$ cat config.mk
export PLATFORM = asap7
export DESIGN_NAME = rr_arb8
export DESIGN_NICKNAME = d
export VERILOG_FILES = /design/src/rtl/rr_arb8.sv
export SDC_FILE = /design/constraint.sdc
export NUM_CORES = 1
export LEC_CHECK = 0
export ABC_AREA = 1
export BUFFER_PORTS_ARGS = -buffer_cell BUFx2_ASAP7_75t_R
export CORE_MARGIN = 2.5
export CORE_UTILIZATION = 30
export CORNER = WC
export DETAILED_ROUTE_END_ITERATION = 10
export HOLD_SLACK_MARGIN = 10.0
export PLACE_DENSITY = 0.58
export SYNTH_ARGS = -nofsm -noshare
export SYNTH_HDL_FRONTEND = slang
export SYNTH_SLANG_ARGS = --single-unit
$ cat constraint.sdc
# times in ps, capacitances in fF
create_clock -name clk -period 770 [get_ports clk]
set_clock_uncertainty 5 [all_clocks]
set_input_delay 154 -clock clk [delete_from_list [all_inputs] [get_ports clk]]
set_output_delay 154 -clock clk [all_outputs]
set_load 2 [all_outputs]
$ cat src/rtl/rr_arb8.sv
// Eight-way round-robin arbiter with a registered one-hot grant, a hold-time limit
// and a one-cycle timeout pulse when the limit revokes a grant.
module rr_arb8 #(
    parameter int MAX_HOLD = 16
) (
    input  logic       clk,
    input  logic       rst,
    input  logic [7:0] req,
    input  logic       rel,
    output logic [7:0] gnt,
    output logic       gnt_valid,
    output logic       timeout
);

    typedef enum logic [0:0] {
        IDLE  = 1'b0,
        GRANT = 1'b1
    } state_t;

    localparam logic       HOLD_EN   = (MAX_HOLD != 0);
    localparam logic [7:0] HOLD_LAST = HOLD_EN ? 8'(MAX_HOLD - 1) : 8'd0;

    state_t     state_r, state_s;
    logic [2:0] ptr_r, ptr_s;
    logic [2:0] own_r, own_s;
    logic [7:0] cnt_r, cnt_s;
    logic [7:0] gnt_s;
    logic       timeout_s;
    logic [2:0] sel_s;
    logic       hold_hit_s;
    logic       end_s;

    // First set request bit scanning upward from p, wrapping modulo 8.
    function automatic logic [2:0] rr_pick(input logic [7:0] r, input logic [2:0] p);
        logic [2:0] pick;
        logic [2:0] idx;
        pick = 3'd0;
        for (int i = 7; i >= 0; i--) begin
            idx = p + 3'(i);
            if (r[idx]) begin
                pick = idx;
            end else begin
                pick = pick;
            end
        end
        return pick;
    endfunction

    assign sel_s      = rr_pick(req, ptr_r);
    assign hold_hit_s = HOLD_EN && (cnt_r == HOLD_LAST);
    assign end_s      = rel || !req[own_r] || hold_hit_s;

    // Next-state, pointer, owner, hold counter and next registered outputs.
    always_comb begin
        state_s   = state_r;
        ptr_s     = ptr_r;
        own_s     = own_r;
        cnt_s     = cnt_r;
        gnt_s     = 8'h00;
        timeout_s = 1'b0;
        case (state_r)
            IDLE: begin
                if (req != 8'h00) begin
                    own_s   = sel_s;
                    gnt_s   = 8'h01 << sel_s;
                    cnt_s   = 8'd0;
                    state_s = GRANT;
                end else begin
                    state_s = IDLE;
                end
            end
            GRANT: begin
                if (end_s) begin
                    state_s   = IDLE;
                    ptr_s     = own_r + 3'd1;
                    cnt_s     = 8'd0;
                    // Only a limit-only end is reported as a timeout.
                    timeout_s = !rel && req[own_r];
                end else begin
                    gnt_s = 8'h01 << own_r;
                    cnt_s = (cnt_r == 8'hFF) ? 8'hFF : cnt_r + 8'd1;
                end
            end
            default: begin
                state_s = IDLE;
            end
        endcase
    end

    // State and output registers; reset clears grants immediately.
    always_ff @(posedge clk or posedge rst) begin
        if (rst) begin
            state_r   <= IDLE;
            ptr_r     <= 3'd0;
            own_r     <= 3'd0;
            cnt_r     <= 8'd0;
            gnt       <= 8'h00;
            gnt_valid <= 1'b0;
            timeout   <= 1'b0;
        end else begin
            state_r   <= state_s;
            ptr_r     <= ptr_s;
            own_r     <= own_s;
            cnt_r     <= cnt_s;
            gnt       <= gnt_s;
            gnt_valid <= |gnt_s;
            timeout   <= timeout_s;
        end
    end

endmodule

==> results.sh, run 1 <==
export IMPL_status="completed"
export IMPL_timing_max_cap_violations=0
export IMPL_clkSinkCount=24
export IMPL_layout_filler_cells=582
export IMPL_worst_slack_ps=127
export IMPL_grt_first_pass_wirelength_um=1190
export IMPL_final_cell_area_um2=40.3
export IMPL_reg2reg_depth=12
export IMPL_gp_routability_congestion=0.536
export IMPL_place_worst_setup_slack_ps=131
export IMPL_unrepaired_setup_endpoints_after_global_routing="no"
export IMPL_holdWs_ps=108
export IMPL_layout_nets=365
export IMPL_grt_overflow_total=0
export IMPL_detailedPlacementHpwl_um=607
export IMPL_area_sequential_um2=9.10
export IMPL_critical_path_slowest_cell="DFFASRHQNx1"
export IMPL_slowest_delay_ps=163
export IMPL_grt_pass1_vias=2402
export IMPL_synth_lib_cells_used_distinct=30
export IMPL_routed_via_density=6.04
export IMPL_worstPathCellList="BUFx2, NOR2x1, XOR2x2, AO21x1, INVx1, NOR2x1, INVx2, AO21x1, INVx1, AOI21x1, NAND2x1, OAI21x1"
export IMPL_worstReg2RegStart="ptr_r[0]"
export IMPL_insertion_delay_ps=76
export IMPL_maxClockFrequency_mhz=1560
export IMPL_final_min_period_over_clock_period=0.834
export IMPL_floorplan_initialDensity=0.308
export IMPL_instance_count_of_the_mapped_netlist=317
export IMPL_post_route_cells_drive_above_1_share=0.190
export IMPL_regToRegSetupSlack_ps=127
export IMPL_cts_setup_buffers=0
export IMPL_core_area_um2=118
export IMPL_port_buffers=20
export IMPL_startpoint="ptr_r[0]"
export IMPL_critPathBufInv=4
export IMPL_fin_setup_tns_ps=0
export IMPL_multi_input_comb_area_um2=23.1
export IMPL_depth_of_the_critical_timing_path_with_buffers_and_inverters_included=12
export IMPL_detailedRoute_firstPassIterationCount=4
export IMPL_timing_slew_headroom=0.285
export IMPL_resize_count_post_cts=0
export IMPL_remaining_routing_drc_violations=0
export IMPL_htree_num_levels=1
export IMPL_detail_route_wirelength_m2_um=326
export IMPL_hold_path_cell_count=2
export IMPL_area_of_the_die_um2=257
export IMPL_setup_violations=0
export IMPL_cts_root_buf="BUFx4"
export IMPL_syn2layout_area_growth_pct=10.4
export IMPL_worstMarginPinSlew_ps=229
export IMPL_syn_cell_area_um2=36.5
export IMPL_final_hold_violation_count=0
export IMPL_holdCritPathClass="reg -> reg"
export IMPL_critPathCaptureType="flop"
export IMPL_cts_hold_buffers=0
export IMPL_reg2reg_to="gnt[6]"
export IMPL_final_antenna_net_count=0
export IMPL_timing_hold_worst_endpoint="cnt_r[3]"
export IMPL_yosysTopAreaCellShare=0.249
export IMPL_tritoncts="done"
export IMPL_maxSlewViolCount=0
export IMPL_grt_usage=0.0338
export IMPL_m4_wirelength_um=49
export IMPL_placementRows=40
export IMPL_cp_max_fo=12
export IMPL_syn_mean_instance_area_um2=0.115
export IMPL_first_iter_violations=50
export IMPL_yosys_top_cells_area="DFFASRHQNx1 25%, OAI21x1 14%, NOR2x1 9.3%, AOI21x1 8.0%, NAND2x1 6.9%"
export IMPL_synth_yosys_warnings=1
export IMPL_max_clock_path_buffers=2
export IMPL_i_o_pins=21
export IMPL_cts_clk_slew_worst_paths_ps=37
export IMPL_synthDominantAreaCellType="DFFASRHQNx1"
export IMPL_arrival_ps=683
export IMPL_numCtsBuffers=3
export IMPL_critical_path_top_delay_family="flip-flops"
export IMPL_seq_area_frac_synth=0.249
export IMPL_routedWlPerCell_um=1.65
export IMPL_antenna_diode_count=0
export IMPL_grt_start_max_net_pins=25
export IMPL_route_final_wire_length_um=713
export IMPL_dieHeight_um=16.0
export IMPL_setup_worst_path_start_class="flop"
export IMPL_layout_min_cycle_time_ps=643
export IMPL_postSynthRegisterBits=24
export IMPL_setup_worst_path_class="reg -> reg"
export IMPL_vias=2608
export IMPL_hp_start="cnt_r[3]"
export IMPL_wl_m3_um=323
export IMPL_placed_cell_area_um2=40.0
export IMPL_cp_required_ps=810
export IMPL_fp_dieW_um=16.0
-- synthesized netlist by cell type, drive strengths merged --
library cell  count
NOR3              1
OAI21            43
DFFASRHQN        24
AND2             15
AOI22             2
XOR2              6
AO32              6
OR5               1
NAND2            32
BUF              15
TIEHI             1
AO22              2
AND5              1
INV              59
AO21             20
AND4              1
AOI21            25
XNOR2             1
NOR2             40
OA21              7
NAND3             9
AND3              6
-- cell families after synthesis --
kind of cell,Yosys count,synth area share
AO/OA/AOI/OAI,105,0.319
XOR/XNOR,7,0.0307
buffers and inverters,74,0.117
flip-flops,24,0.249
other,1,0.00120
AND/OR/NAND/NOR,106,0.282
-- metal layers --
metal  global-route usage  part of all wire
M3                 0.0616              0.45
M7                      0                 0
M5                0.00687             0.020
M4                 0.0104             0.069
M6                      0                 0
M2                 0.0851              0.46
-- worst min-delay path, cell delays in order, from the launching register on --
cell and delay, ps:
DFFASRHQNx1 82, INVx1 21, AO32x1 37
-- registers in the layout (all words and copies together) (netlist names) --
name / cells
cnt_r: 8
gnt: 8
own_r: 3
ptr_r: 3
gnt_valid: 1
timeout: 1
-- cells in the final DEF, fill, tap and decap left out, drive strengths merged --
cell type  netlist  routed
XNOR2            1       1
NOR3             1       1
TIEHI            1      24
OR5              1       1
OAI21           43      43
AND3             6       6
AOI22            2       2
XOR2             6       6
AO21            20      20
NAND2           32      32
AND4             1       1
AO32             6       6
BUF             15      27
DFFASRHQN       24      24
OA21             7       7
AOI21           25      25
AND2            15      15
AO22             2       2
AND5             1       1
NAND3            9       9
INV             59      59
NOR2            40      40
-- stage by stage --
step,util,std cells
after floorplan,-,340
after global placement,0.338,429
after detailed placement,0.338,429
after CTS,0.341,432
after global routing,0.341,432
final,0.341,432
-- layout make-up --
type                            count  area share
Multi-Input combinational cell    218       0.573
Sequential cell                    24       0.226
Inverter                           59      0.0669
Tap cell                           80      0.0578
Timing Repair Buffer               24      0.0434
Tie cell                           24      0.0260
Clock buffer                        3     0.00759
-- worst max-delay path by stage --
stage	slack [ps]	end
floorplan	249	cnt_r[0]
global placement	134	gnt[6]
detailed placement	131	gnt[6]
CTS	127	gnt[6]
global route	95	gnt[6]
finish	127	gnt[6]
Power of run 1 is not shown: default switching activity piles up to over one toggle a cycle in this logic, so the estimate is an artifact.
==> inputs of run 2 (changes only) <==
- PLACE_DENSITY: 0.58 -> 0.59
- clock period: 770 -> 520 ps (I/O delays scaled with it)
==> results.sh, run 2 (same netlist as run 1, synthesis figures left out) <==
export IMPL_setup_worst_path_start_class="flop"
export IMPL_setup_violations=9
export IMPL_grt_first_pass_wirelength_um=1210
export IMPL_insertion_delay_ps=76
export IMPL_startpoint="ptr_r[0]"
export IMPL_htree_num_levels=1
export IMPL_holdCritPathClass="in -> async"
export IMPL_layout_min_cycle_time_ps=534
export IMPL_critical_path_slowest_cell="DFFASRHQNx1"
export IMPL_layout_commonest_cell="BUFx2"
export IMPL_tritoncts="done"
export IMPL_worst_slack_ps=-14.5
export IMPL_regToRegSetupSlack_ps=-14
export IMPL_slowest_delay_ps=100
export IMPL_detailedPlacementHpwl_um=650
export IMPL_arrival_ps=576
export IMPL_final_hold_violation_count=0
export IMPL_clkSinkCount=24
export IMPL_critPathCaptureType="flop"
export IMPL_setup_worst_path_class="reg -> reg"
export IMPL_fin_setup_tns_ps=-106
export IMPL_largest_registers="cnt_r: 8 flops, gnt: 8 flops"
export IMPL_cts_root_buf="BUFx4"
export IMPL_routed_via_density=5.82
export IMPL_final_antenna_net_count=0
export IMPL_layout_filler_cells=624
export IMPL_first_iter_violations=51
export IMPL_grt_overflow_total=0
export IMPL_cts_clk_slew_worst_paths_ps=37
export IMPL_maxSlewViolCount=0
export IMPL_port_buffers=20
export IMPL_numCtsBuffers=3
export IMPL_placementRows=40
export IMPL_grt_usage=0.0345
export IMPL_placed_cells=473
export IMPL_dieHeight_um=16.0
export IMPL_reg2reg_depth=12
export IMPL_route_final_wire_length_um=748
export IMPL_violated_checks="setup timing"
export IMPL_remaining_routing_drc_violations=0
export IMPL_layout_nets=416
export IMPL_worstPathCellList="BUFx6f, BUFx4f, NAND2x2, AO21x1, AOI21x1, BUFx2, NOR2x1, OAI21x1, AOI21x1, OAI21x1, AO21x2, OAI21x1"
export IMPL_routedWlPerCell_um=1.55
export IMPL_cp_max_fo=11
export IMPL_depth_of_the_critical_timing_path_with_buffers_and_inverters_included=12
export IMPL_critical_path_top_cell_by_count="OAI21x1"
export IMPL_grt_start_max_net_pins=14
export IMPL_worstMarginPinSlew_ps=152
export IMPL_reg2reg_to="gnt[0]"
export IMPL_area_of_the_die_um2=257
export IMPL_antenna_diode_count=0
export IMPL_layout_cells_most_common_list="57 x BUFx2, 52 x INVx1, 43 x OAI21x1"
export IMPL_unrepaired_setup_endpoints_after_global_routing="yes"
export IMPL_post_route_cells_drive_above_1_share=0.320
export IMPL_final_min_period_over_clock_period=1.03
export IMPL_crit_path_end="gnt[0]"
export IMPL_area_sequential_um2=9.10
export IMPL_worstReg2RegStart="ptr_r[0]"
export IMPL_fp_dieW_um=16.0
export IMPL_fin_util=0.384
export IMPL_holdWs_ps=52.4
export IMPL_vias=2812
export IMPL_finish_cell_count_without_fillers=483
export IMPL_critical_path_top_delay_family="compound AO/OA/AOI/OAI gates"
export IMPL_cp_required_ps=562
export IMPL_timing_slew_headroom=0.524
export IMPL_status="finished with violations"
export IMPL_critPathBufInv=3
export IMPL_cts_hold_buffers=0
export IMPL_grt_pass1_vias=2548
export IMPL_syn2layout_area_growth_pct=24.4
export IMPL_detailedRoute_firstPassIterationCount=2
export IMPL_core_area_um2=118
export IMPL_i_o_pins=21
export IMPL_floorplan_initialDensity=0.308
export IMPL_multi_input_comb_area_um2=23.7
export IMPL_max_clock_path_buffers=2
export IMPL_gp_routability_congestion=0.526
export IMPL_maxClockFrequency_mhz=1870
export IMPL_timing_max_cap_violations=0
-- run 2: changes by cell type in the layout (fill, tap and decap cells not counted) --
| cell | previous run | this run |
|---|---|---|
| NAND2x1 | 29 | 26 |
| BUFx6f | 0 | 8 |
| NOR2x1 | 39 | 34 |
| NAND3x2 | 0 | 1 |
| BUFx3 | 0 | 9 |
| INVx1 | 53 | 52 |
| BUFx4f | 0 | 1 |
| NAND2x2 | 3 | 6 |
| INVx2 | 5 | 6 |
| AO21x1 | 19 | 18 |
| BUFx2 | 24 | 57 |
| AO21x2 | 1 | 2 |
| NOR2x2 | 1 | 6 |
| NAND3x1 | 9 | 8 |
-- run 2: through the flow --
| step | setup slack [ps] | area (um2) |
|---|---|---|
| after detailed placement | -12.8 | 43.8 |
| after global routing | -39.4 | 45.4 |
| after floorplan | 5.46 | 37.5 |
| after global placement | -9.03 | 43.8 |
| after CTS | -19.3 | 44.3 |
| final | -14.5 | 45.4 |
-- run 2: final cells by class --
type                       count  area share
inverter                      59      0.0597
timing repair buffer          75       0.137
tie                           24      0.0231
clock buffer                   3     0.00674
tap                           80      0.0513
sequential                    24       0.200
multi-input combinational    218       0.522
-- run 2: how the worst min path moves through the flow --
stage               startpoint  endpoint  depth (start not counted)
finish                     rst    gnt[3]                          2
global route               rst    gnt[3]                          2
CTS                        rst    gnt[3]                          2
detailed placement    cnt_r[3]  cnt_r[3]                          2
global placement      cnt_r[2]  cnt_r[2]                          2
floorplan             cnt_r[7]  cnt_r[6]                          2
-- run 2: worst register-to-register path, stage by stage, from the launching register on --
cell and delay, ps:
DFFASRHQNx1 100, BUFx6f 44, BUFx4f 45, NAND2x2 29, AO21x1 40, AOI21x1 36
BUFx2 42, NOR2x1 19, OAI21x1 19, AOI21x1 24, OAI21x1 22, AO21x2 55
OAI21x1 26
-- run 2: timing repair --
| action | 4_1_cts | 5_1_grt |
|---|---|---|
| gates resized for setup | 1 | 11 |
| setup buffers | 2 | 5 |
| endpoints found under the setup margin | 10 | 17 |
| pin swaps | 1 | 9 |
-- run 2: metal layers --
layer | global-route usage | wire (um) | share of wire | vias to the layer above
M1 | - | - | - | 1168
M2 | 0.0835 | 329 | 0.44 | 1561
M3 | 0.0670 | 367 | 0.49 | 74
M4 | 0.0113 | 45 | 0.060 | 9
M5 | 0.00458 | 5 | 0.0067 | 0
M6 | 0 | 0 | 0 | 0
M7 | 0 | 0 | 0 | -
Power of run 2 is left out for the same reason.
==> inputs of run 3 (changes only) <==
- MAX_ROUTING_LAYER: not set -> M5
==> results.sh, run 3 (same netlist as run 1, synthesis figures left out) <==
export IMPL_i_o_pins=21
export IMPL_cp_max_fo=11
export IMPL_unrepaired_setup_endpoints_after_global_routing="yes"
export IMPL_critical_path_slowest_cell="DFFASRHQNx1"
export IMPL_tritoncts="done"
export IMPL_gp_routability_congestion=0.565
export IMPL_grt_pass1_vias=2547
export IMPL_maxSlewViolCount=0
export IMPL_routedWlPerCell_um=1.53
export IMPL_cts_root_buf="BUFx4"
export IMPL_reg2reg_depth=14
export IMPL_remaining_routing_drc_violations=0
export IMPL_grt_overflow_total=0
export IMPL_final_min_period_over_clock_period=1.03
export IMPL_floorplan_initialDensity=0.308
export IMPL_critical_path_top_cell_by_count="OAI21x1"
export IMPL_final_hold_violation_count=0
export IMPL_core_area_um2=118
export IMPL_violated_checks="setup timing"
export IMPL_first_iter_violations=52
export IMPL_maxClockFrequency_mhz=1860
export IMPL_startpoint="ptr_r[0]"
export IMPL_layout_commonest_cell="BUFx2"
export IMPL_fin_setup_tns_ps=-104
export IMPL_cp_required_ps=561
export IMPL_fp_dieW_um=16.0
export IMPL_grt_start_max_net_pins=14
export IMPL_numCtsBuffers=3
export IMPL_worstReg2RegStart="ptr_r[0]"
export IMPL_clkSinkCount=24
export IMPL_max_clock_path_buffers=2
export IMPL_setup_worst_path_class="reg -> reg"
export IMPL_largest_registers="cnt_r: 8 flops, gnt: 8 flops"
export IMPL_port_buffers=20
export IMPL_grt_usage=0.0449
export IMPL_depth_of_the_critical_timing_path_with_buffers_and_inverters_included=14
export IMPL_route_final_wire_length_um=736
export IMPL_final_cell_area_um2=45.3
export IMPL_timing_max_cap_violations=0
export IMPL_layout_filler_cells=618
export IMPL_grt_first_pass_wirelength_um=1200
export IMPL_vias=2764
export IMPL_slowest_delay_ps=101
export IMPL_placementRows=40
export IMPL_layout_nets=414
export IMPL_arrival_ps=577
export IMPL_layout_cells_most_common_list="56 x BUFx2, 50 x INVx1, 43 x OAI21x1"
export IMPL_worstMarginPinSlew_ps=154
export IMPL_cts_hold_buffers=0
export IMPL_insertion_delay_ps=76
export IMPL_placed_cell_area_um2=43.8
export IMPL_htree_num_levels=1
export IMPL_area_of_the_die_um2=257
export IMPL_dieHeight_um=16.0
export IMPL_detailedRoute_firstPassIterationCount=3
export IMPL_critPathCaptureType="flop"
export IMPL_setup_worst_path_start_class="flop"
export IMPL_routed_via_density=5.75
export IMPL_final_antenna_net_count=0
export IMPL_cts_clk_slew_worst_paths_ps=36
export IMPL_regToRegSetupSlack_ps=-17
export IMPL_holdCritPathClass="in -> async"
export IMPL_setup_violations=9
export IMPL_timing_slew_headroom=0.520
export IMPL_syn2layout_area_growth_pct=24.0
export IMPL_worstPathCellList="BUFx6f, BUFx6f, NAND2x2, XOR2x2, INVx2, AO21x1, OAI21x1, INVx2, NAND2x1, AOI21x1, OAI21x1, AOI21x1, NAND2x1, OAI21x1"
export IMPL_antenna_diode_count=0
export IMPL_critical_path_top_delay_family="compound AO/OA/AOI/OAI gates"
export IMPL_worst_slack_ps=-16.5
export IMPL_status="finished with violations"
export IMPL_layout_min_cycle_time_ps=537
export IMPL_detailedPlacementHpwl_um=646
export IMPL_post_route_cells_drive_above_1_share=0.317
export IMPL_critPathBufInv=4
run 3: changes by cell type in the layout (fill, tap and decap cells not counted), sizes merged:
cell / previous run / this run
BUF: 78 / 76
run 3: what timing repair did:
item / CTS / global route
pin swaps: 1 / 6
gates resized for setup: 4 / 11
setup buffers: 0 / 5
setup endpoints to repair: 11 / 18
gates cloned: 0 / 0
run 3: worst reg2reg max path: cells and delay by family (launching register included):
kind / cells / stage delay (ps)
buffers and inverters: 4 / 120
flip-flops: 1 / 101
XOR/XNOR: 1 / 49
AO/OA/AOI/OAI: 6 / 165
AND/OR/NAND/NOR: 3 / 68
run 3: cell type report:
class / instances / area, um2 / area share
timing repair buffer: 73 / 6.21 / 0.137
multi-input combinational: 218 / 23.6 / 0.520
tie: 24 / 1.05 / 0.0232
clock buffer: 3 / 0.306 / 0.00676
tap: 80 / 2.33 / 0.0515
inverter: 59 / 2.74 / 0.0605
sequential: 24 / 9.10 / 0.201
run 3: per-stage QoR:
stage | instances | hold WS (ps) | utilization | worst slack [ps]
floorplan | 340 | 109 | - | 5.46
global placement | 473 | 109 | 0.370 | -9.20
detailed placement | 473 | 109 | 0.370 | -13.1
CTS | 476 | 54.1 | 0.374 | -21.1
global route | 481 | 56.5 | 0.383 | -39.5
finish | 481 | 54.1 | 0.383 | -16.5
run 3: worst paths after layout:
path | endpoint
worst max register to register | gnt[6]
worst min-delay path | gnt[7]
min in group clk | timeout
max in group asynchronous | ptr_r[0]
worst max-delay path | gnt[6]
worst min register to register | cnt_r[3]
run 3: per-layer routing:
layer  GRT usage  wire length [um]
M7             -                 0
M6             -                 0
M2        0.0835               325
M4        0.0104                47
M3        0.0665               354
M5       0.00642                 9
Power of run 3 is left out for the same reason.
